## src/rtl/pwm_packet_transmitter_if.sv

```systemverilog
// Handshake and differential line bundle for pwm_packet_transmitter.
// master = packet source side, slave = transmitter side.
interface pwm_packet_transmitter_if;
    logic       start;
    logic [3:0] data;
    logic       ready;
    logic       busy;
    logic       done;
    logic       TX_P;
    logic       TX_N;

    modport master (
        output start, data,
        input  ready, busy, done, TX_P, TX_N
    );

    modport slave (
        input  start, data,
        output ready, busy, done, TX_P, TX_N
    );
endinterface

```

## src/rtl/pwm_packet_transmitter.sv

```systemverilog
// Serialises a 4-bit word as one differential PWM packet: SOP(00), symbols MSB first, EOP(11).
// Optional feature macro: PWM_TX_PARITY_EN appends an even-parity symbol after bit 0.
module pwm_packet_transmitter #(
    parameter int unsigned SOP_LEN   = 100,
    parameter int unsigned EOP_LEN   = 100,
    parameter int unsigned SYM_LEN   = 20,
    parameter int unsigned BIT0_HIGH = 5,
    parameter int unsigned BIT1_HIGH = 13
) (
    input  logic                      clk,
    input  logic                      rst,
    pwm_packet_transmitter_if.slave   bus
);

    if (!(BIT0_HIGH > 0 && BIT0_HIGH < BIT1_HIGH && BIT1_HIGH < SYM_LEN) ||
        SOP_LEN < 1 || SOP_LEN > 255 || EOP_LEN < 1 || EOP_LEN > 255 ||
        SYM_LEN < 1 || SYM_LEN > 255) begin : g_param_check
        $error("pwm_packet_transmitter: illegal length parameters");
    end

`ifdef PWM_TX_PARITY_EN
    localparam int unsigned IDX_W = 3;
    localparam logic [IDX_W-1:0] LAST_IDX = 3'd4;

    // Symbol index 4..1 carries data[3..0]; index 0 is the parity symbol.
    function automatic logic sym_bit(input logic [3:0] d, input logic [IDX_W-1:0] idx);
        if (idx == '0)
            return ^d;
        return d[2'(idx - 3'd1)];
    endfunction
`else
    localparam int unsigned IDX_W = 2;
    localparam logic [IDX_W-1:0] LAST_IDX = 2'd3;

    function automatic logic sym_bit(input logic [3:0] d, input logic [IDX_W-1:0] idx);
        return d[idx];
    endfunction
`endif

    function automatic logic [7:0] high_len(input logic b);
        return b ? 8'(BIT1_HIGH) : 8'(BIT0_HIGH);
    endfunction

    typedef enum logic [2:0] {
        S_IDLE,
        S_SOP,
        S_SYM_HI,
        S_SYM_LO,
        S_EOP
    } state_t;

    state_t           r_state, w_state;
    logic [7:0]       r_cnt,   w_cnt;
    logic [IDX_W-1:0] r_idx,   w_idx;
    logic [3:0]       r_data,  w_data;
    logic             r_tx_p,  w_tx_p;
    logic             r_tx_n,  w_tx_n;
    logic             r_done,  w_done;
    logic             w_cur_bit;
    logic             w_next_bit;

    always_ff @(posedge clk or posedge rst) begin
        if (rst) begin
            r_state <= S_IDLE;
            r_cnt   <= '0;
            r_idx   <= '0;
            r_data  <= '0;
            r_tx_p  <= 1'b1;
            r_tx_n  <= 1'b1;
            r_done  <= 1'b0;
        end else begin
            r_state <= w_state;
            r_cnt   <= w_cnt;
            r_idx   <= w_idx;
            r_data  <= w_data;
            r_tx_p  <= w_tx_p;
            r_tx_n  <= w_tx_n;
            r_done  <= w_done;
        end
    end

    // Each phase loads its length-1 so the counter hits 0 on the phase's last cycle.
    always_comb begin
        w_state    = r_state;
        w_cnt      = r_cnt;
        w_idx      = r_idx;
        w_data     = r_data;
        w_tx_p     = r_tx_p;
        w_tx_n     = r_tx_n;
        w_done     = 1'b0;
        w_cur_bit  = sym_bit(r_data, r_idx);
        w_next_bit = sym_bit(r_data, IDX_W'(r_idx - 1'b1));

        case (r_state)
            S_IDLE: begin
                w_tx_p = 1'b1;
                w_tx_n = 1'b1;
                if (bus.start) begin
                    w_state = S_SOP;
                    w_data  = bus.data;
                    w_idx   = LAST_IDX;
                    w_cnt   = 8'(SOP_LEN - 1);
                    w_tx_p  = 1'b0;
                    w_tx_n  = 1'b0;
                end
            end
            S_SOP: begin
                if (r_cnt == '0) begin
                    w_state = S_SYM_HI;
                    w_cnt   = high_len(w_cur_bit) - 8'd1;
                    w_tx_p  = 1'b1;
                    w_tx_n  = 1'b0;
                end else begin
                    w_cnt = r_cnt - 8'd1;
                end
            end
            S_SYM_HI: begin
                if (r_cnt == '0) begin
                    w_state = S_SYM_LO;
                    w_cnt   = 8'(SYM_LEN) - high_len(w_cur_bit) - 8'd1;
                    w_tx_p  = 1'b0;
                    w_tx_n  = 1'b1;
                end else begin
                    w_cnt = r_cnt - 8'd1;
                end
            end
            S_SYM_LO: begin
                if (r_cnt == '0) begin
                    if (r_idx == '0) begin
                        w_state = S_EOP;
                        w_cnt   = 8'(EOP_LEN - 1);
                        w_tx_p  = 1'b1;
                        w_tx_n  = 1'b1;
                    end else begin
                        w_state = S_SYM_HI;
                        w_idx   = IDX_W'(r_idx - 1'b1);
                        w_cnt   = high_len(w_next_bit) - 8'd1;
                        w_tx_p  = 1'b1;
                        w_tx_n  = 1'b0;
                    end
                end else begin
                    w_cnt = r_cnt - 8'd1;
                end
            end
            S_EOP: begin
                if (r_cnt == '0) begin
                    w_state = S_IDLE;
                    w_done  = 1'b1;
                end else begin
                    w_cnt = r_cnt - 8'd1;
                end
            end
            default: begin
                w_state = S_IDLE;
                w_tx_p  = 1'b1;
                w_tx_n  = 1'b1;
            end
        endcase
    end

    assign bus.ready = (r_state == S_IDLE);
    assign bus.busy  = (r_state != S_IDLE);
    assign bus.done  = r_done;
    assign bus.TX_P  = r_tx_p;
    assign bus.TX_N  = r_tx_n;

endmodule
```

## src/flat_wrapper.sv

```systemverilog
// flat-port wrapper written by rule: the top's interface ports become plain ports
module pwm_packet_transmitter_flat 
#(
    parameter int unsigned SOP_LEN   = 100,
    parameter int unsigned EOP_LEN   = 100,
    parameter int unsigned SYM_LEN   = 20,
    parameter int unsigned BIT0_HIGH = 5,
    parameter int unsigned BIT1_HIGH = 13
)
  (clk, rst, bus_start, bus_data, bus_ready, bus_busy, bus_done, bus_TX_P, bus_TX_N);
  pwm_packet_transmitter_if bus_i ();
  input  logic clk;
  input  logic rst;
  input wire logic [$bits(bus_i.start)-1:0] bus_start;
  input wire logic [$bits(bus_i.data)-1:0] bus_data;
  output wire logic [$bits(bus_i.ready)-1:0] bus_ready;
  output wire logic [$bits(bus_i.busy)-1:0] bus_busy;
  output wire logic [$bits(bus_i.done)-1:0] bus_done;
  output wire logic [$bits(bus_i.TX_P)-1:0] bus_TX_P;
  output wire logic [$bits(bus_i.TX_N)-1:0] bus_TX_N;
  assign bus_i.start = bus_start;
  assign bus_i.data = bus_data;
  assign bus_ready = bus_i.ready;
  assign bus_busy = bus_i.busy;
  assign bus_done = bus_i.done;
  assign bus_TX_P = bus_i.TX_P;
  assign bus_TX_N = bus_i.TX_N;
  pwm_packet_transmitter #(.SOP_LEN(SOP_LEN), .EOP_LEN(EOP_LEN), .SYM_LEN(SYM_LEN), .BIT0_HIGH(BIT0_HIGH), .BIT1_HIGH(BIT1_HIGH)) u_core (.clk(clk), .rst(rst), .bus(bus_i));
endmodule
```

## config.mk

```make
export PLATFORM = ihp-sg13g2
export DESIGN_NAME = pwm_packet_transmitter_flat
export DESIGN_NICKNAME = d
export VERILOG_FILES = /design/src/rtl/pwm_packet_transmitter_if.sv /design/src/rtl/pwm_packet_transmitter.sv /design/src/flat_wrapper.sv
export SDC_FILE = /design/constraint.sdc
export NUM_CORES = 1
export LEC_CHECK = 0
export BUFFER_PORTS_ARGS = -buffer_cell sg13g2_buf_2
export CAP_MARGIN = 20
export CORE_MARGIN = 25
export CORE_UTILIZATION = 40
export CTS_BUF_LIST = sg13g2_buf_8
export CTS_CLUSTER_SIZE = 5
export DETAILED_ROUTE_END_ITERATION = 7
export MAX_ROUTING_LAYER = Metal4
export SLEW_MARGIN = 30
export SYNTH_ARGS = -nofsm -noshare
export SYNTH_HDL_FRONTEND = slang
export SYNTH_SLANG_ARGS = --single-unit
```

## constraint.sdc

```tcl
create_clock -name clk -period 2.6 [get_ports clk]
set_input_delay 0.13 -clock clk [delete_from_list [all_inputs] [get_ports clk]]
set_output_delay 0.13 -clock clk [all_outputs]
set_load 0.005 [all_outputs]
```

## ihp-sg13g2_excerpts/config.mk

```make
# Excerpt of ihp-sg13g2/config.mk
# A value set with ?= is a default, which the design's own settings replace.
export DONT_USE_CELLS += \
sg13g2_lgcp_1 \
sg13g2_sighold \
sg13g2_slgcp_1 \
sg13g2_dfrbp_2
export MIN_ROUTING_LAYER    ?= Metal2
export MAX_ROUTING_LAYER    ?= Metal5
```

## ihp-sg13g2_excerpts/tech.lef

```lef
# Excerpt of ihp-sg13g2/lef/sg13g2_tech.lef
LAYER Metal2
  TYPE ROUTING ;
  DIRECTION VERTICAL ;
  PITCH 0.48 ;
  WIDTH 0.20 ;
END Metal2
LAYER Metal3
  TYPE ROUTING ;
  DIRECTION HORIZONTAL ;
  PITCH 0.42 ;
  WIDTH 0.20 ;
END Metal3
LAYER Metal4
  TYPE ROUTING ;
  DIRECTION VERTICAL ;
  PITCH 0.48 ;
  WIDTH 0.20 ;
END Metal4
LAYER Metal5
  TYPE ROUTING ;
  DIRECTION HORIZONTAL ;
  PITCH 0.42 ;
  WIDTH 0.20 ;
END Metal5
# Excerpt of ihp-sg13g2/lef/sg13g2_stdcell.lef
SITE CoreSite
  CLASS CORE ;
  SIZE 0.48 BY 3.78 ;
END CoreSite
```

## ihp-sg13g2_excerpts/setRC.tcl

```tcl
# Excerpt of ihp-sg13g2/setRC.tcl
# Resistance in kohm and capacitance in pF, per um of wire. Final timing uses extracted values instead.
set_layer_rc -layer Metal2 -resistance 2.53519E-03 -capacitance 1.69121E-04
set_layer_rc -layer Metal3 -resistance 1.54329E-03 -capacitance 1.82832E-04
set_layer_rc -layer Metal4 -resistance 6.31424E-04 -capacitance 1.66454E-04
set_layer_rc -layer Metal5 -resistance 6.84051E-04 -capacitance 8.57431E-05
set_wire_rc -signal -resistance 2.07259E-03 -capacitance 1.73072E-04
set_wire_rc -clock -resistance 2.48603E-03 -capacitance 1.44812E-04
```

## ihp-sg13g2_excerpts/cells.lib

```liberty
/* An excerpt, not the whole library; the values are those that the flow read. Cells: for some kinds
   of gate, the type with the most total area after synthesis (run 1). Some cells of the worst setup
   path after layout (run 1) are included. Some of that path's arcs have their delay table, with
   only the index points near the path's slews and loads. Where several tables fit an arc's edges,
   the slowest sets its delay; tables that set no delay on this path are left out. Further tables
   are examples, with their first few index points only. Other cells, attributes and tables are
   omitted. */
/* ihp-sg13g2/lib/sg13g2_stdcell_typ_1p20V_25C.lib */
library (sg13g2_stdcell_typ_1p20V_25C) {
  delay_model : table_lookup;
  capacitive_load_unit (1,pf);
  leakage_power_unit : "1pW";
  time_unit : "1ns";
  voltage_unit : "1V";
  nom_temperature : 25;
  nom_voltage : 1.2;
  operating_conditions (sg13g2_stdcell_typ_1p20V_25C) {
    process : 1;
    temperature : 25;
    voltage : 1.2;
  }
  lu_table_template (TIMING_DELAY_7x7ds1) {
    variable_1 : input_net_transition;
    variable_2 : total_output_net_capacitance;
  }
  power_lut_template (passive_POWER_7x1ds1) {
    variable_1 : input_transition_time;
  }
  cell (sg13g2_a21o_2) {
    area : 14.5152;
    pin (X) {
      direction : "output";
      function : "((A1*A2)+B1)";
      timing () {
        related_pin : "A2";
        timing_sense : positive_unate;
        timing_type : combinational;
        when : "!B1";
        cell_rise (TIMING_DELAY_7x7ds1) {
          index_1 ("0.0186, 0.0966, 0.174");
          index_2 ("0.001, 0.0468");
          values ( \
            "0.0900747, 0.167416", \
            "0.124156, 0.202096", \
            "0.149722, 0.229063" \
          );
        }
      }
    }
    pin (A1) {
      direction : "input";
      capacitance : 0.00289873;
      rise_capacitance : 0.00286464;
      fall_capacitance : 0.00293283;
    }
    pin (A2) {
      direction : "input";
      capacitance : 0.00289238;
      rise_capacitance : 0.00291945;
      fall_capacitance : 0.00286531;
    }
    pin (B1) {
      direction : "input";
      capacitance : 0.00274853;
      rise_capacitance : 0.00279527;
      fall_capacitance : 0.00270179;
    }
  }
  cell (sg13g2_a21oi_1) {
    area : 9.072;
    cell_leakage_power : 114.477;
    pin (Y) {
      direction : "output";
      function : "!((A1*A2)+B1)";
    }
    pin (A1) {
      direction : "input";
      capacitance : 0.00301392;
      rise_capacitance : 0.00298592;
      fall_capacitance : 0.00304192;
    }
    pin (A2) {
      direction : "input";
      capacitance : 0.00304949;
      rise_capacitance : 0.00309582;
      fall_capacitance : 0.00300316;
    }
    pin (B1) {
      direction : "input";
      capacitance : 0.00287829;
      rise_capacitance : 0.0029488;
      fall_capacitance : 0.00280779;
    }
  }
  cell (sg13g2_buf_1) {
    area : 7.2576;
    pin (X) {
      direction : "output";
      function : "A";
      timing () {
        related_pin : "A";
        timing_sense : positive_unate;
        timing_type : combinational;
        cell_rise (TIMING_DELAY_7x7ds1) {
          index_1 ("0.0186, 0.0966, 0.174");
          index_2 ("0.0234, 0.039");
          values ( \
            "0.115315, 0.158891", \
            "0.149228, 0.192875", \
            "0.170779, 0.214343" \
          );
        }
      }
    }
    pin (A) {
      direction : "input";
      capacitance : 0.00226339;
      rise_capacitance : 0.00229273;
      fall_capacitance : 0.00223405;
    }
  }
  cell (sg13g2_dfrbpq_1) {
    area : 48.9888;
    cell_leakage_power : 510.516;
    pin (Q) {
      direction : "output";
      function : "IQ";
      timing () {
        related_pin : "CLK";
        timing_sense : non_unate;
        timing_type : rising_edge;
        cell_fall (TIMING_DELAY_7x7ds1) {
          index_1 ("0.0186, 0.0966");
          index_2 ("0.001, 0.0234");
          values ( \
            "0.154285, 0.209118", \
            "0.191894, 0.246853" \
          );
        }
      }
    }
    pin (CLK) {
      direction : "input";
      capacitance : 0.00276968;
      rise_capacitance : 0.00296935;
      fall_capacitance : 0.00253673;
      internal_power () {
        rise_power (passive_POWER_7x1ds1) {
          index_1 ("0.0186, 0.0966, 0.174");
          values ( \
            "0.0110468, 0.0106605, 0.0106869" \
          );
        }
      }
    }
    pin (D) {
      direction : "input";
      capacitance : 0.00141962;
      rise_capacitance : 0.00140953;
      fall_capacitance : 0.00142972;
    }
    pin (RESET_B) {
      direction : "input";
      capacitance : 0.00508666;
      rise_capacitance : 0.00509659;
      fall_capacitance : 0.00507838;
    }
    ff (IQ,IQN) {
      clear : "RESET_B'";
      clocked_on : "CLK";
      next_state : "D";
    }
  }
  cell (sg13g2_mux2_1) {
    area : 18.144;
    cell_leakage_power : 246.339;
    pin (X) {
      direction : "output";
      function : "(!S*A0)+(S*A1)";
    }
    pin (A0) {
      direction : "input";
      capacitance : 0.00278055;
      rise_capacitance : 0.00282301;
      fall_capacitance : 0.00273808;
    }
    pin (A1) {
      direction : "input";
      capacitance : 0.00288461;
      rise_capacitance : 0.0029269;
      fall_capacitance : 0.00284232;
    }
    pin (S) {
      direction : "input";
      capacitance : 0.00505031;
      rise_capacitance : 0.00509659;
      fall_capacitance : 0.00500403;
    }
  }
  cell (sg13g2_nand2_1) {
    area : 7.2576;
    cell_leakage_power : 81.2456;
    pin (Y) {
      direction : "output";
      function : "!(A*B)";
    }
    pin (A) {
      direction : "input";
      capacitance : 0.00288593;
      rise_capacitance : 0.00292764;
      fall_capacitance : 0.00284422;
    }
    pin (B) {
      direction : "input";
      capacitance : 0.00297812;
      rise_capacitance : 0.00309603;
      fall_capacitance : 0.0028602;
    }
  }
  cell (sg13g2_nand3_1) {
    area : 9.072;
    pin (Y) {
      direction : "output";
      function : "!(A*B*C)";
      timing () {
        related_pin : "C";
        timing_sense : negative_unate;
        timing_type : combinational;
        cell_rise (TIMING_DELAY_7x7ds1) {
          index_1 ("0.0966, 0.174");
          index_2 ("0.001, 0.0234, 0.039");
          values ( \
            "0.0617536, 0.139592, 0.184045", \
            "0.0792797, 0.175198, 0.224006" \
          );
        }
      }
    }
    pin (A) {
      direction : "input";
      capacitance : 0.00287977;
      rise_capacitance : 0.00291574;
      fall_capacitance : 0.0028438;
    }
    pin (B) {
      direction : "input";
      capacitance : 0.00300949;
      rise_capacitance : 0.00311491;
      fall_capacitance : 0.00290407;
    }
    pin (C) {
      direction : "input";
      capacitance : 0.00297917;
      rise_capacitance : 0.00310025;
      fall_capacitance : 0.00285809;
    }
  }
  cell (sg13g2_nor2_2) {
    area : 10.8864;
    pin (Y) {
      direction : "output";
      function : "!(A+B)";
      timing () {
        related_pin : "B";
        timing_sense : negative_unate;
        timing_type : combinational;
        cell_rise (TIMING_DELAY_7x7ds1) {
          index_1 ("0.0186, 0.0966, 0.174, 0.3294");
          index_2 ("0.001, 0.0234");
          values ( \
            "0.0310609, 0.0993172", \
            "0.0515849, 0.133242", \
            "0.062146, 0.161613", \
            "0.0767924, 0.204997" \
          );
        }
      }
    }
    pin (A) {
      direction : "input";
      capacitance : 0.00580332;
      rise_capacitance : 0.0057576;
      fall_capacitance : 0.00584904;
    }
    pin (B) {
      direction : "input";
      capacitance : 0.00560432;
      rise_capacitance : 0.00575112;
      fall_capacitance : 0.00545751;
    }
  }
  cell (sg13g2_o21ai_1) {
    area : 9.072;
    cell_leakage_power : 126.64;
    pin (Y) {
      direction : "output";
      function : "!((A1+A2)*B1)";
    }
    pin (A1) {
      direction : "input";
      capacitance : 0.00337155;
      rise_capacitance : 0.00346418;
      fall_capacitance : 0.00327892;
    }
    pin (A2) {
      direction : "input";
      capacitance : 0.0033406;
      rise_capacitance : 0.00352754;
      fall_capacitance : 0.00315366;
    }
    pin (B1) {
      direction : "input";
      capacitance : 0.00320963;
      rise_capacitance : 0.00329962;
      fall_capacitance : 0.00311964;
    }
  }
}
```

======== Word level (Yosys, flattened, before mapping) ========
Cells that the tools add are included.
operators by class
  add/subtract/negate cells ............... 6
  $mul .................................... 0
  divide/modulo/power cells ............... 0
  $lt $le $gt $ge ......................... 2
  equality and inequality tests ........... 12
  shift-type cells ........................ 0
  mux-type cells .......................... 33
  bitwise logic cells ..................... 1
  reductions and logical operators ........ 13
operator list
  kind                                                                   number
  8-bit 2-to-1 mux                                                       6
  8-bit one-hot mux with 5 select lines                                  1
  8-bit by 1-bit subtractor with 8-bit output, second input constant     3
  3-bit 2-to-1 mux                                                       6
  3-bit one-hot mux with 5 select lines                                  1
  2-bit by 1-bit != test with 1-bit output, second input constant        5
  1-bit 2-to-1 mux                                                       9
  8-bit zero test                                                        1
  4-bit 2-to-1 mux                                                       2
  4-bit AND reduction                                                    2
  5-bit by 8-bit subtractor with 8-bit output, first input constant      1
  3-bit by 2-bit equality test with 1-bit output, second input constant  2
  2-bit by 3-bit < comparator with 1-bit output, second input constant   2
  2-bit 2-to-1 mux                                                       3
  2-bit != test, second input constant                                   3
  3-bit AND reduction                                                    2
  1-bit one-hot mux with 5 select lines                                  1
  5-bit AND reduction                                                    1
  5-bit nonzero test                                                     1
  4-bit by 1-bit subtractor with 5-bit output, second input constant     1
  1-bit binary-select mux with 2-bit select                              2
  1-bit one-hot mux with 4 select lines                                  1
  2-bit one-hot mux with 2 select lines                                  1
  3-bit by 1-bit equality test with 1-bit output, second input constant  1
  other kinds (9)                                                        9
storage, ports and cells
  flip-flop bits (word level) ............. 20
  bits in latches ......................... 0
  bits in writable memories ............... 0
  memory bits (read-only) ................. 0
  output and inout bits ................... 5
  word-level logic and storage cells ...... 74
  memories ................................ 0

======== Longest topological paths before layout ========
Gate-level depths: netlist (run 1).
  word-level depth ........................ 8
  mapped depth ............................ 7

======== Worst setup path after synthesis (run 1) ========
No wires, ideal clock.
  kind .................................... reg-to-reg
  start ................................... register u_core.r_cnt[0]
  end ..................................... register u_core.r_tx_p, in the netlist u_core.bus.TX_P
  library setup time ...................... 0.128 ns
  arrival time ............................ 0.869 ns
  required time ........................... 2.472 ns
  setup slack ............................. 1.603 ns
  stages on the path, launching flop included .. 7
  clock period less this slack ............ 0.997 ns
  cells stage by stage .................... dfrbpq_1 > nor4_2 > and2_1 > buf_4 > a21o_1 > a22oi_1 > o21ai_1
on the way
  longest elaborated chain between the ends .. 3
  elaborated cells between the ends (all ways) .. 4
  those cells by class .................... eq/ne (2); reduce/logical (2)
ends and longest elaborated chain
  item                                                line                                                                                         source
  from (decl)                                         pwm_packet_transmitter.sv:53                                                                 logic [7:0] r_cnt, w_cnt;
  from (signal assigned)                              pwm_packet_transmitter.sv:73                                                                 r_cnt <= w_cnt;
  8-bit zero test *                                   pwm_packet_transmitter.sv:108, pwm_packet_transmitter.sv:118, pwm_packet_transmitter.sv:128
  2-bit by 1-bit != test with 1-bit output (no line)  n/a
  3-bit AND reduction (no line) *                     n/a
  to (signal assigned)                                pwm_packet_transmitter.sv:76                                                                 r_tx_p <= w_tx_p;
  to (decl)                                           pwm_packet_transmitter.sv:56                                                                 logic r_tx_p, w_tx_p;
Mark *: on every way between the ends. The rest lies on a longest branch, timed or not.
A chain may end at the register's enable or synchronous reset.

======== Worst setup path in the final report (run 1) ========
  start ................................... register u_core.r_state[1]
  end ..................................... register u_core.r_cnt[3]
on the way
  longest elaborated chain between the ends .. 3
  elaborated cells between the ends (all ways) .. 10
  those cells by class .................... eq/ne (6); mux (1); reduce/logical (3)
ends and longest elaborated chain
  item                                                                    line                          source
  from (decl)                                                             pwm_packet_transmitter.sv:52  state_t r_state, w_state;
  from (signal assigned)                                                  pwm_packet_transmitter.sv:72  r_state <= w_state;
  3-bit by 1-bit equality test with 1-bit output (tied with other cells)  pwm_packet_transmitter.sv:94  case (r_state)
  5-bit nonzero test (no line) / 2-bit != test (equally long branches)    n/a
  3-bit AND reduction (no line)                                           n/a
Several ways; a longest one is shown, not always the timed one.

======== Use of the excerpt's cells after synthesis (run 1) ========
cells by type
  library cell                   number  area (um2)
  dfrbpq_1                       20      979.8
  o21ai_1                        25      226.8
  a21oi_1                        17      154.2
  mux2_1                         8       145.2
  nand2_1                        18      130.6
  nand3_1                        7       63.5
  a21o_2                         1       14.5
  buf_1                          2       14.5
  nor2_2                         1       10.9
  types not in the excerpt (20)  62      634.8
  total                          161     2,374.8

======== Cell delays on the worst setup path of the routed design (run 1) ========
Extracted parasitics: loads include the wires, and delays are computed at the effective capacitance, not at the whole load.
start of the path
  kind .................................... reg-to-reg
  launch clock arrival .................... 0.1391 ns
arc by arc
  library cell  arc     edge in and out  wire delay to the input (ns)  input slew (ns)  load capacitance (pF)  cell delay (ns)
  dfrbpq_1      CLK->Q  rise->fall       0.0000                        0.0254           0.0101                 0.1799
  buf_1         A->X    fall->fall       0.0001                        0.0397           0.0323                 0.1369
  or2_1         A->X    fall->fall       0.0003                        0.1057           0.0361                 0.2192
  nor2_2        B->Y    fall->rise       0.0002                        0.1228           0.0110                 0.0940
  buf_1         A->X    rise->rise       0.0000                        0.0766           0.0348                 0.1721
  a21o_2        A2->X   rise->rise       0.0003                        0.1473           0.0186                 0.1712
  nand4_1       B->Y    rise->fall       0.0000                        0.0561           0.0048                 0.1146
  nand3_1       C->Y    fall->rise       0.0000                        0.1113           0.0081                 0.0910
at the end point
  arrival time ............................ 1.3190 ns
  required time ........................... 2.6114 ns
  setup slack ............................. 1.2923 ns

==> flow_metrics.tcl, run 1 <==
set metrics [dict create \
    status "finished clean" \
    r2r_start "u_core.r_state[1]" \
    die-area_um2 16100 \
    slew_violations 0 \
    wl_metal2_um 2160 \
    synth.area.mux_share 0.0695 \
    worstMarginPinSlew_ps 246 \
    grt-ovfl-total 0 \
    p_switching_mw 0.370 \
    min_path_type "in -> reg" \
    synth_cell_type_count 29 \
    ios 12 \
    ys_ff_latch 20 \
    setup_tns_ps 0 \
    r2r-end "u_core.r_cnt[3]" \
    drtIter0Drc 149 \
    cts_root_buf "buf_8" \
    gp_congestion 0.596 \
    layout-drive-gt1-share 0.146 \
    max_freq_ghz 0.765 \
    worst_slack_ps 1290 \
    min_to "u_core.r_data[3]" \
    finalCritPeriodShare 0.503 \
    synth_compound_area_frac 0.232 \
    tap-cell-count 0 \
    clock_skew_ps 1.74 \
    wl_metal3_um 2080 \
    syn_avg_cell_area_um2 14.8 \
    ff2ff_setup_slack_ps 1290 \
    cp-start-kind "register" \
    synth_cells 161 \
    pwr-share-comb 0.301 \
    reg2reg_depth 7 \
    synthSimpleGateAreaFrac 0.222 \
    yosysWarnings 1 \
    cts_buffer_depth 2 \
    maxSlewHeadroom 0.902 \
    hold_depth 2 \
    synthToLayoutAreaGrowth_pct 8.02 \
    finish.net_count 187 \
    setup.worst_path.class "reg -> reg" \
    dr.pass1.iters 4 \
    rsz0062_at_grt "false" \
    avgRoutedWirePerCell_um 25.3 \
    vias 1227 \
    final-setup-viol-count 0 \
    pwr-share-clk 0.170 \
    syn_area_um2 2380 \
    critPathArrivalTime_ps 1320 \
    crit_fanout 8 \
    start_util 0.433 \
    viasPerCell 6.89 \
    synth-xor-area-share 0 \
    instances_no_fill 178 \
    cts_buffers 5 \
    peakVddDrop_v 0.00260 \
    grt_pass1_wl_um 7540 \
    wl_um 4500 \
    drv_fanout 0 \
    hold_start "bus_data[3]" \
    clk_latency_ps 140 \
    internal_power_mw 0.898 \
    clkTransAtPathRegs_ps 30 \
    gr-usage-all-layers 0.0581 \
    die-height_um 127 \
    dp_cells 173 \
    p_seq_frac 0.529 \
    synth_comb_area_leader "compound AO/OA/AOI/OAI gates" \
    die_w_um 127 \
    end_kind "register" \
    cts_sinks 20 \
    leakage_nw 193 \
    place_hpwl_um 3510 \
    drc 0 \
    cts_tree "done" \
    ctsResizeCount 0 \
    switching_share 0.292 \
    hold_viol_final 0 \
    cts_hold_buf 0 \
    cts_setup_buffers 0 \
    grt_max_degree 9 \
    ys_seq_area_frac 0.413 \
    port_buffers 11 \
    syn_nets 168 \
    rows 19 \
    power_density_nw_per_um2 494 \
    antenna_left 0 \
    grt_pass1_vias 1219 \
    min_period_ps 1310 \
    cp.required_ps 2610 \
    antenna_found_initial 0 \
    n_antenna_cell 0 \
    h-tree-depth 2 \
    dr_wl_metal4_um 259 \
    place_ws_ps 1310 \
    core-area_um2 5480 \
    maxCapViolations 0 \
]
-- logic make-up (layout without fill, tap and decap cells) --
family          after synthesis  count (layout)
simple gates                 57              57
compound gates               56              56
flops                        20              20
buf+inv                      19              36
mux                           9               9
-- sequential cells by signal, indices dropped and copies added, names as in the netlist --
register	cells
u_core.r_cnt	8
u_core.bus.TX_P	1
u_core.r_data	4
u_core.bus.done	1
u_core.r_state	3
u_core.r_idx	2
u_core.bus.TX_N	1
-- final cells by class --
type / count / area [um^2]
Timing Repair Buffer: 19 / 158
Fill cell: 338 / 2920
Clock buffer: 5 / 118
Multi-Input combinational cell: 122 / 1240
Sequential cell: 20 / 980
Inverter: 12 / 67.1
-- synth_stat cells (all sizes together) --
cell type / count / area (um^2)
nor4: 2 / 43.5
or4: 1 / 14.5
and2: 2 / 18.1
nand3: 7 / 63.5
a221oi: 1 / 14.5
a21oi: 17 / 154
or2: 3 / 27.2
a21o: 7 / 90.7
nand4: 4 / 43.5
nand2: 20 / 152
inv: 12 / 67.1
nor2b: 1 / 9.07
a22oi: 6 / 65.1
or3: 1 / 12.7
buf: 7 / 85.3
dfrbpq: 20 / 980
nor3: 4 / 50.8
mux2: 9 / 165
o21ai: 25 / 227
nor2: 12 / 90.7
-- power by group through the flow --
stage | registers (mW) | logic, mW | clock network, mW
6_report | 0.672 | 0.381 | 0.216
5_1_grt | 0.685 | 0.430 | 0.237
4_1_cts | 0.671 | 0.379 | 0.222
3_5_place_dp | 0.674 | 0.377 | 0
3_3_place_gp | 0.672 | 0.378 | 0
2_1_floorplan | 0.643 | 0.319 | 0
-- worst max-delay path by stage --
stage	startpoint	to	slack, ps	depth (start not counted)
2_1_floorplan	u_core.r_cnt[0]	u_core.bus.TX_P	1600	6
3_3_place_gp	u_core.r_cnt[0]	u_core.r_cnt[1]	1350	6
3_5_place_dp	u_core.r_state[1]	u_core.r_cnt[3]	1310	7
4_1_cts	u_core.r_state[1]	u_core.r_cnt[3]	1310	7
5_1_grt	u_core.r_state[1]	u_core.r_cnt[3]	1180	7
6_report	u_core.r_state[1]	u_core.r_cnt[3]	1290	7
-- cell usage in the layout (no fill, tap or decap) --
cell type and n:
nand4_1 4, mux2_1 8, a21oi_1 17, mux2_2 1
dfrbpq_1 20, a22oi_1 6, buf_1 8, nand2_1 18
a221oi_1 1, or4_1 1, and2_1 2, buf_2 11
nor2_2 1, nor4_2 2, nor2b_1 1, a21o_2 1
inv_1 11, nand3_1 7, a21o_1 6, inv_2 1
nor3_2 2, or3_1 1, or2_1 3, buf_8 5
o21ai_1 25, nor3_1 2, nor2_1 11, nand2_2 2
-- stage by stage --
stage | hold slack, ps | instance area [um^2] | util | total power, mW
3_5_place_dp | 292 | 2450 | 0.447 | 1.05
2_1_floorplan | 261 | 2380 | - | 0.962
6_report | 184 | 2570 | 0.468 | 1.27
3_3_place_gp | 283 | 2450 | 0.447 | 1.05
5_1_grt | 171 | 2570 | 0.468 | 1.35
4_1_cts | 177 | 2570 | 0.468 | 1.27
-- per-layer routing --
metal | up-vias | global-route usage | share of wire
Metal3 | 41 | 0.0702 | 0.46
Metal2 | 564 | 0.0955 | 0.48
Metal5 | - | - | 0
Metal4 | 0 | 0.00493 | 0.058
Metal1 | 622 | - | -
-- critical path, stage by stage, from the launching register on --
cell	delay, ps
dfrbpq_1	180
buf_1	140
or2_1	220
nor2_2	90
buf_1	170
a21o_2	170
nand4_1	110
nand3_1	90
(Power assumes the default switching activity.)
==> run 2: changes to the inputs <==
==> constraint.sdc (replaced) <==
create_clock -name clk -period 1.3 [get_ports clk]
set_input_delay 0.065 -clock clk [delete_from_list [all_inputs] [get_ports clk]]
set_output_delay 0.065 -clock clk [all_outputs]
set_load 0.005 [all_outputs]
==> run 2 against run 1 <==
  * Global-route usage is 0.18 points higher
  * Worst hold slack lost 68 ps
  * Clock power is 100% higher
  * Setup slack worse by 1200 ps
  * Critical path type unchanged
  * Largest cell class unchanged
  * Largest power group unchanged
  * Highest routed layer unchanged
==> flow_metrics.tcl, run 2 (synthesis results as in run 1) <==
set metrics [dict create \
    status "finished clean" \
    die_w_um 127 \
    finalCritPeriodShare 0.908 \
    power_density_nw_per_um2 982 \
    viasPerCell 6.82 \
    largest_register "u_core.r_cnt" \
    cp.required_ps 1310 \
    port_buffers 11 \
    crit_fanout 8 \
    clkTransAtPathRegs_ps 20 \
    fillers 333 \
    clock_skew_ps 2.48 \
    cts_buffers 5 \
    final-setup-viol-count 0 \
    h-tree-depth 2 \
    grt_max_degree 9 \
    grt_pass1_wl_um 7630 \
    cts_setup_buffers 0 \
    ctsResizeCount 0 \
    r2r_start "u_core.r_cnt[0]" \
    startpoint "u_core.r_cnt[0]" \
    top_regs "u_core.r_cnt x8, u_core.r_data x4, u_core.r_state x3" \
    antenna_found_initial 0 \
    largest_register_ffs 8 \
    use_metal2 0.112 \
    hold_viol_final 0 \
    drv_fanout 0 \
    cp-start-kind "register" \
    cts_tree "done" \
    cts_buffer_depth 2 \
    cts_sinks 20 \
    min_period_ps 1180 \
    hold_start "bus_data[0]" \
    start_util 0.433 \
    ios 12 \
    grt-ovfl-total 0 \
    instances_no_fill 180 \
    maxCapViolations 0 \
    n_antenna_cell 0 \
    dr.pass1.iters 4 \
    rows 19 \
    avgRoutedWirePerCell_um 25.5 \
    leakage_nw 193 \
    maxSlewHeadroom 0.907 \
    gp_congestion 0.565 \
    p_total_mw 2.54 \
    worstMarginPinSlew_ps 234 \
    layout-drive-gt1-share 0.150 \
    place_hpwl_um 3540 \
    setup.worst_path.class "reg -> reg" \
    critPathArrivalTime_ps 1190 \
    use_metal3 0.0627 \
    clk_latency_ps 140 \
    cts_hold_buf 0 \
    rsz0062_at_grt "false" \
    dp_cells 175 \
    vias 1228 \
    drc 0 \
    mostFrequentLayoutCell "o21ai_1" \
    max_freq_ghz 0.847 \
    die-area_um2 16100 \
    gr-usage-all-layers 0.0599 \
    die-height_um 127 \
    cts_root_buf "buf_8" \
    setup_tns_ps 0 \
    synthToLayoutAreaGrowth_pct 8.71 \
    antenna_left 0 \
    slew_violations 0 \
    core-area_um2 5480 \
    top_usage_layer "Metal2" \
    finish.net_count 189 \
    min_path_type "in -> reg" \
    tap-cell-count 0 \
    drtIter0Drc 113 \
    final_cell_mix "25 x o21ai_1, 20 x dfrbpq_1, 18 x nand2_1, 17 x a21oi_1, 12 x buf_2" \
    grt_pass1_vias 1216 \
    end_kind "register" \
    wl_um 4590 \
    peakVddDrop_v 0.0101 \
    metal4_usage 0.00406 \
]
[run 2: critical path: stages, from the launching register on]
cell      delay (ps)
dfrbpq_1         250
nor4_2           240
and2_1           240
a21o_1           150
a22oi_1           70
o21ai_1          100
[run 2: cell type report]
cell class,instances,area [um^2],share of cell area
clock buffers,5,118,0.0457
inverters,12,67.1,0.0260
multi-input cells,122,1240,0.481
flip-flops and latches,20,980,0.379
repair buffers,21,174,0.0675
[run 2: metal layers]
layer	vias up	wire length, um
Metal1	626	-
Metal2	556	2350
Metal3	46	1940
Metal4	0	307
Metal5	-	0
[run 2: worst paths after layout]
kind / depth (start not counted) / endpoint / slack (ps)
worst max-delay path: 5 / u_core.bus.TX_P / 120
worst min-delay path: 2 / u_core.r_data[0] / 120
worst max register to register: 5 / u_core.bus.TX_P / 120
worst min register to register: 2 / u_core.bus.TX_P / 300
max in group asynchronous: 3 / u_core.r_state[1] / 700
min in group asynchronous: 2 / u_core.r_cnt[3] / 320
[run 2: power by group]
group	total [mW]	switching, mW	internal (mW)
clock network	0.441	0.158	0.283
registers	1.33	0.181	1.15
logic	0.763	0.396	0.366
total	2.54	0.735	1.80
[run 2: metrics by stage]
stage          worst slack (ps)  hold WS [ps]  area (um^2)   util
2_1_floorplan               303           196         2380      -
3_3_place_gp                143           261         2460  0.450
3_5_place_dp                137           258         2460  0.450
4_1_cts                     117           109         2580  0.471
5_1_grt                    21.5           107         2580  0.471
6_report                    119           116         2580  0.471
==> run 3: changes to the inputs <==
--- a/config.mk
+++ b/config.mk
@@ -8,11 +8,12 @@
 export BUFFER_PORTS_ARGS = -buffer_cell sg13g2_buf_2
 export CAP_MARGIN = 20
 export CORE_MARGIN = 25
-export CORE_UTILIZATION = 40
+export CORE_UTILIZATION = 55
 export CTS_BUF_LIST = sg13g2_buf_8
 export CTS_CLUSTER_SIZE = 5
 export DETAILED_ROUTE_END_ITERATION = 7
 export MAX_ROUTING_LAYER = Metal4
+export PLACE_DENSITY = 0.76
 export SLEW_MARGIN = 30
 export SYNTH_ARGS = -nofsm -noshare
 export SYNTH_HDL_FRONTEND = slang
==> run 3 against run 2 <==
  * First-iteration DRC count increased by 49%
  * Via count increased by 0.33%
  * Total power about the same
  * Critical path depth unchanged
  * Setup slack got worse by 14 ps
  * Worst hold slack improved by 2.6 ps
  * Clock skew about the same
  * Count of clock-buffer cells in the layout unchanged
  * Cell count increased by 0.56%
  * Register-to-register slack about the same
  * Clock power about the same
  * Fmax decreased by 1.2%
  * Largest cell class unchanged
  * Largest power group unchanged
==> flow_metrics.tcl, run 3 (synthesis results as in run 1) <==
set metrics [dict create \
    status "finished clean" \
    grt_pass1_wl_um 7450 \
    drv_fanout 0 \
    die_w_um 116 \
    gp_congestion 0.572 \
    grt_pass1_vias 1246 \
    critPathArrivalTime_ps 1200 \
    gr-usage-all-layers 0.0667 \
    min_path_type "in -> reg" \
    cts_sinks 20 \
    leakage_nw 97.0 \
    cp-start-kind "register" \
    cts_tree "done" \
    clkTransAtPathRegs_ps 30 \
    finish.net_count 190 \
    power_density_nw_per_um2 979 \
    peakVddDrop_v 0.00513 \
    drc 0 \
    avgRoutedWirePerCell_um 24.3 \
    rows 16 \
    hold_viol_final 0 \
    top_usage_layer "Metal2" \
    clk_latency_ps 140 \
    n_antenna_cell 0 \
    final_cell_mix "25 x o21ai_1, 20 x dfrbpq_1, 18 x nand2_1, 17 x a21oi_1" \
    port_buffers 11 \
    crit_fanout 8 \
    dr.pass1.iters 4 \
    viasPerCell 6.81 \
    maxCapViolations 0 \
    rsz0062_at_grt "false" \
    design_area_um2 2590 \
    die-area_um2 13400 \
    layout-drive-gt1-share 0.144 \
    clock_skew_ps 2.23 \
    wl_um 4400 \
    use_metal2 0.118 \
    cp.required_ps 1300 \
    dr_wl_metal4_um 217 \
    largest_register_ffs 8 \
    tap-cell-count 0 \
    setup.worst_path.class "reg -> reg" \
    fillers 203 \
    start_util 0.606 \
    top_regs "u_core.r_cnt x8, u_core.r_data x4, u_core.r_state x3" \
    wl_metal3_um 2030 \
    min_period_ps 1200 \
    maxSlewHeadroom 0.907 \
    final-setup-viol-count 0 \
    mostFrequentLayoutCell "o21ai_1" \
    ios 12 \
    setup_tns_ps 0 \
    drtIter0Drc 168 \
    worstMarginPinSlew_ps 234 \
    ctsResizeCount 0 \
    largest_register "u_core.r_cnt" \
    place_hpwl_um 3360 \
    cts_buffers 5 \
    antenna_found_initial 0 \
    end_kind "register" \
    vias 1232 \
    max_freq_ghz 0.837 \
    slew_violations 0 \
    cts_setup_buffers 0 \
    die-height_um 116 \
    metal4_usage 0.00203 \
    cts_hold_buf 0 \
    finalCritPeriodShare 0.919 \
    place_area_um2 2470 \
    grt_max_degree 9 \
    core-area_um2 3920 \
    grt-ovfl-total 0 \
    antenna_left 0 \
    use_metal3 0.0775 \
    h-tree-depth 2 \
    cts_root_buf "buf_8" \
    synthToLayoutAreaGrowth_pct 8.94 \
    cts_buffer_depth 2 \
    wl_metal2_um 2160 \
]
[run 3: cell count changes in the layout (fill, tap and decap cells not counted)]
cell   change
buf_1      +2
buf_2      -1
[run 3: critical path, cell delays in order (launching register included)]
cell      delay [ps]
dfrbpq_1         230
nor4_2           260
and2_1           250
a21o_1           150
a22oi_1           70
o21ai_1          100
[run 3: layout make-up]
class | count | area (um^2) | share of cell area
Multi-Input combinational cell | 122 | 1240 | 0.480
Sequential cell | 20 | 980 | 0.379
Timing Repair Buffer | 22 | 180 | 0.0694
Clock buffer | 5 | 118 | 0.0456
Inverter | 12 | 67.1 | 0.0259
[run 3: power by group]
part / switching [mW] / total [mW] / internal, mW
Clock: 0.155 / 0.438 / 0.283
Combinational: 0.401 / 0.765 / 0.364
Sequential: 0.180 / 1.33 / 1.15
Total: 0.736 / 2.53 / 1.80
[run 3: per-layer routing]
layer,up-vias,share of wire
Metal1,628,-
Metal3,48,0.46
Metal4,0,0.049
Metal5,-,0
Metal2,556,0.49
[run 3: worst paths after layout]
check / startpoint / endpoint / slack [ps] / depth (start not counted)
hold reg to reg: u_core.bus.TX_N / u_core.bus.TX_N / 300 / 2
max in group asynchronous: rst / u_core.bus.TX_N / 760 / 3
setup / recovery: u_core.r_cnt[2] / u_core.bus.TX_P / 100 / 5
min in group asynchronous: rst / u_core.r_idx[1] / 280 / 2
setup reg to reg: u_core.r_cnt[2] / u_core.bus.TX_P / 100 / 5
hold / removal: bus_data[1] / u_core.r_data[1] / 120 / 2
[run 3: metrics by stage]
step	instances	util	setup WS (ps)	hold WS, ps	total power [mW]
6_report	181	0.660	105	119	2.53
5_1_grt	181	0.660	6.35	116	2.69
4_1_cts	181	0.660	122	110	2.53
3_5_place_dp	176	0.630	137	258	2.08
3_3_place_gp	176	0.630	114	259	2.07
2_1_floorplan	161	-	303	196	1.92
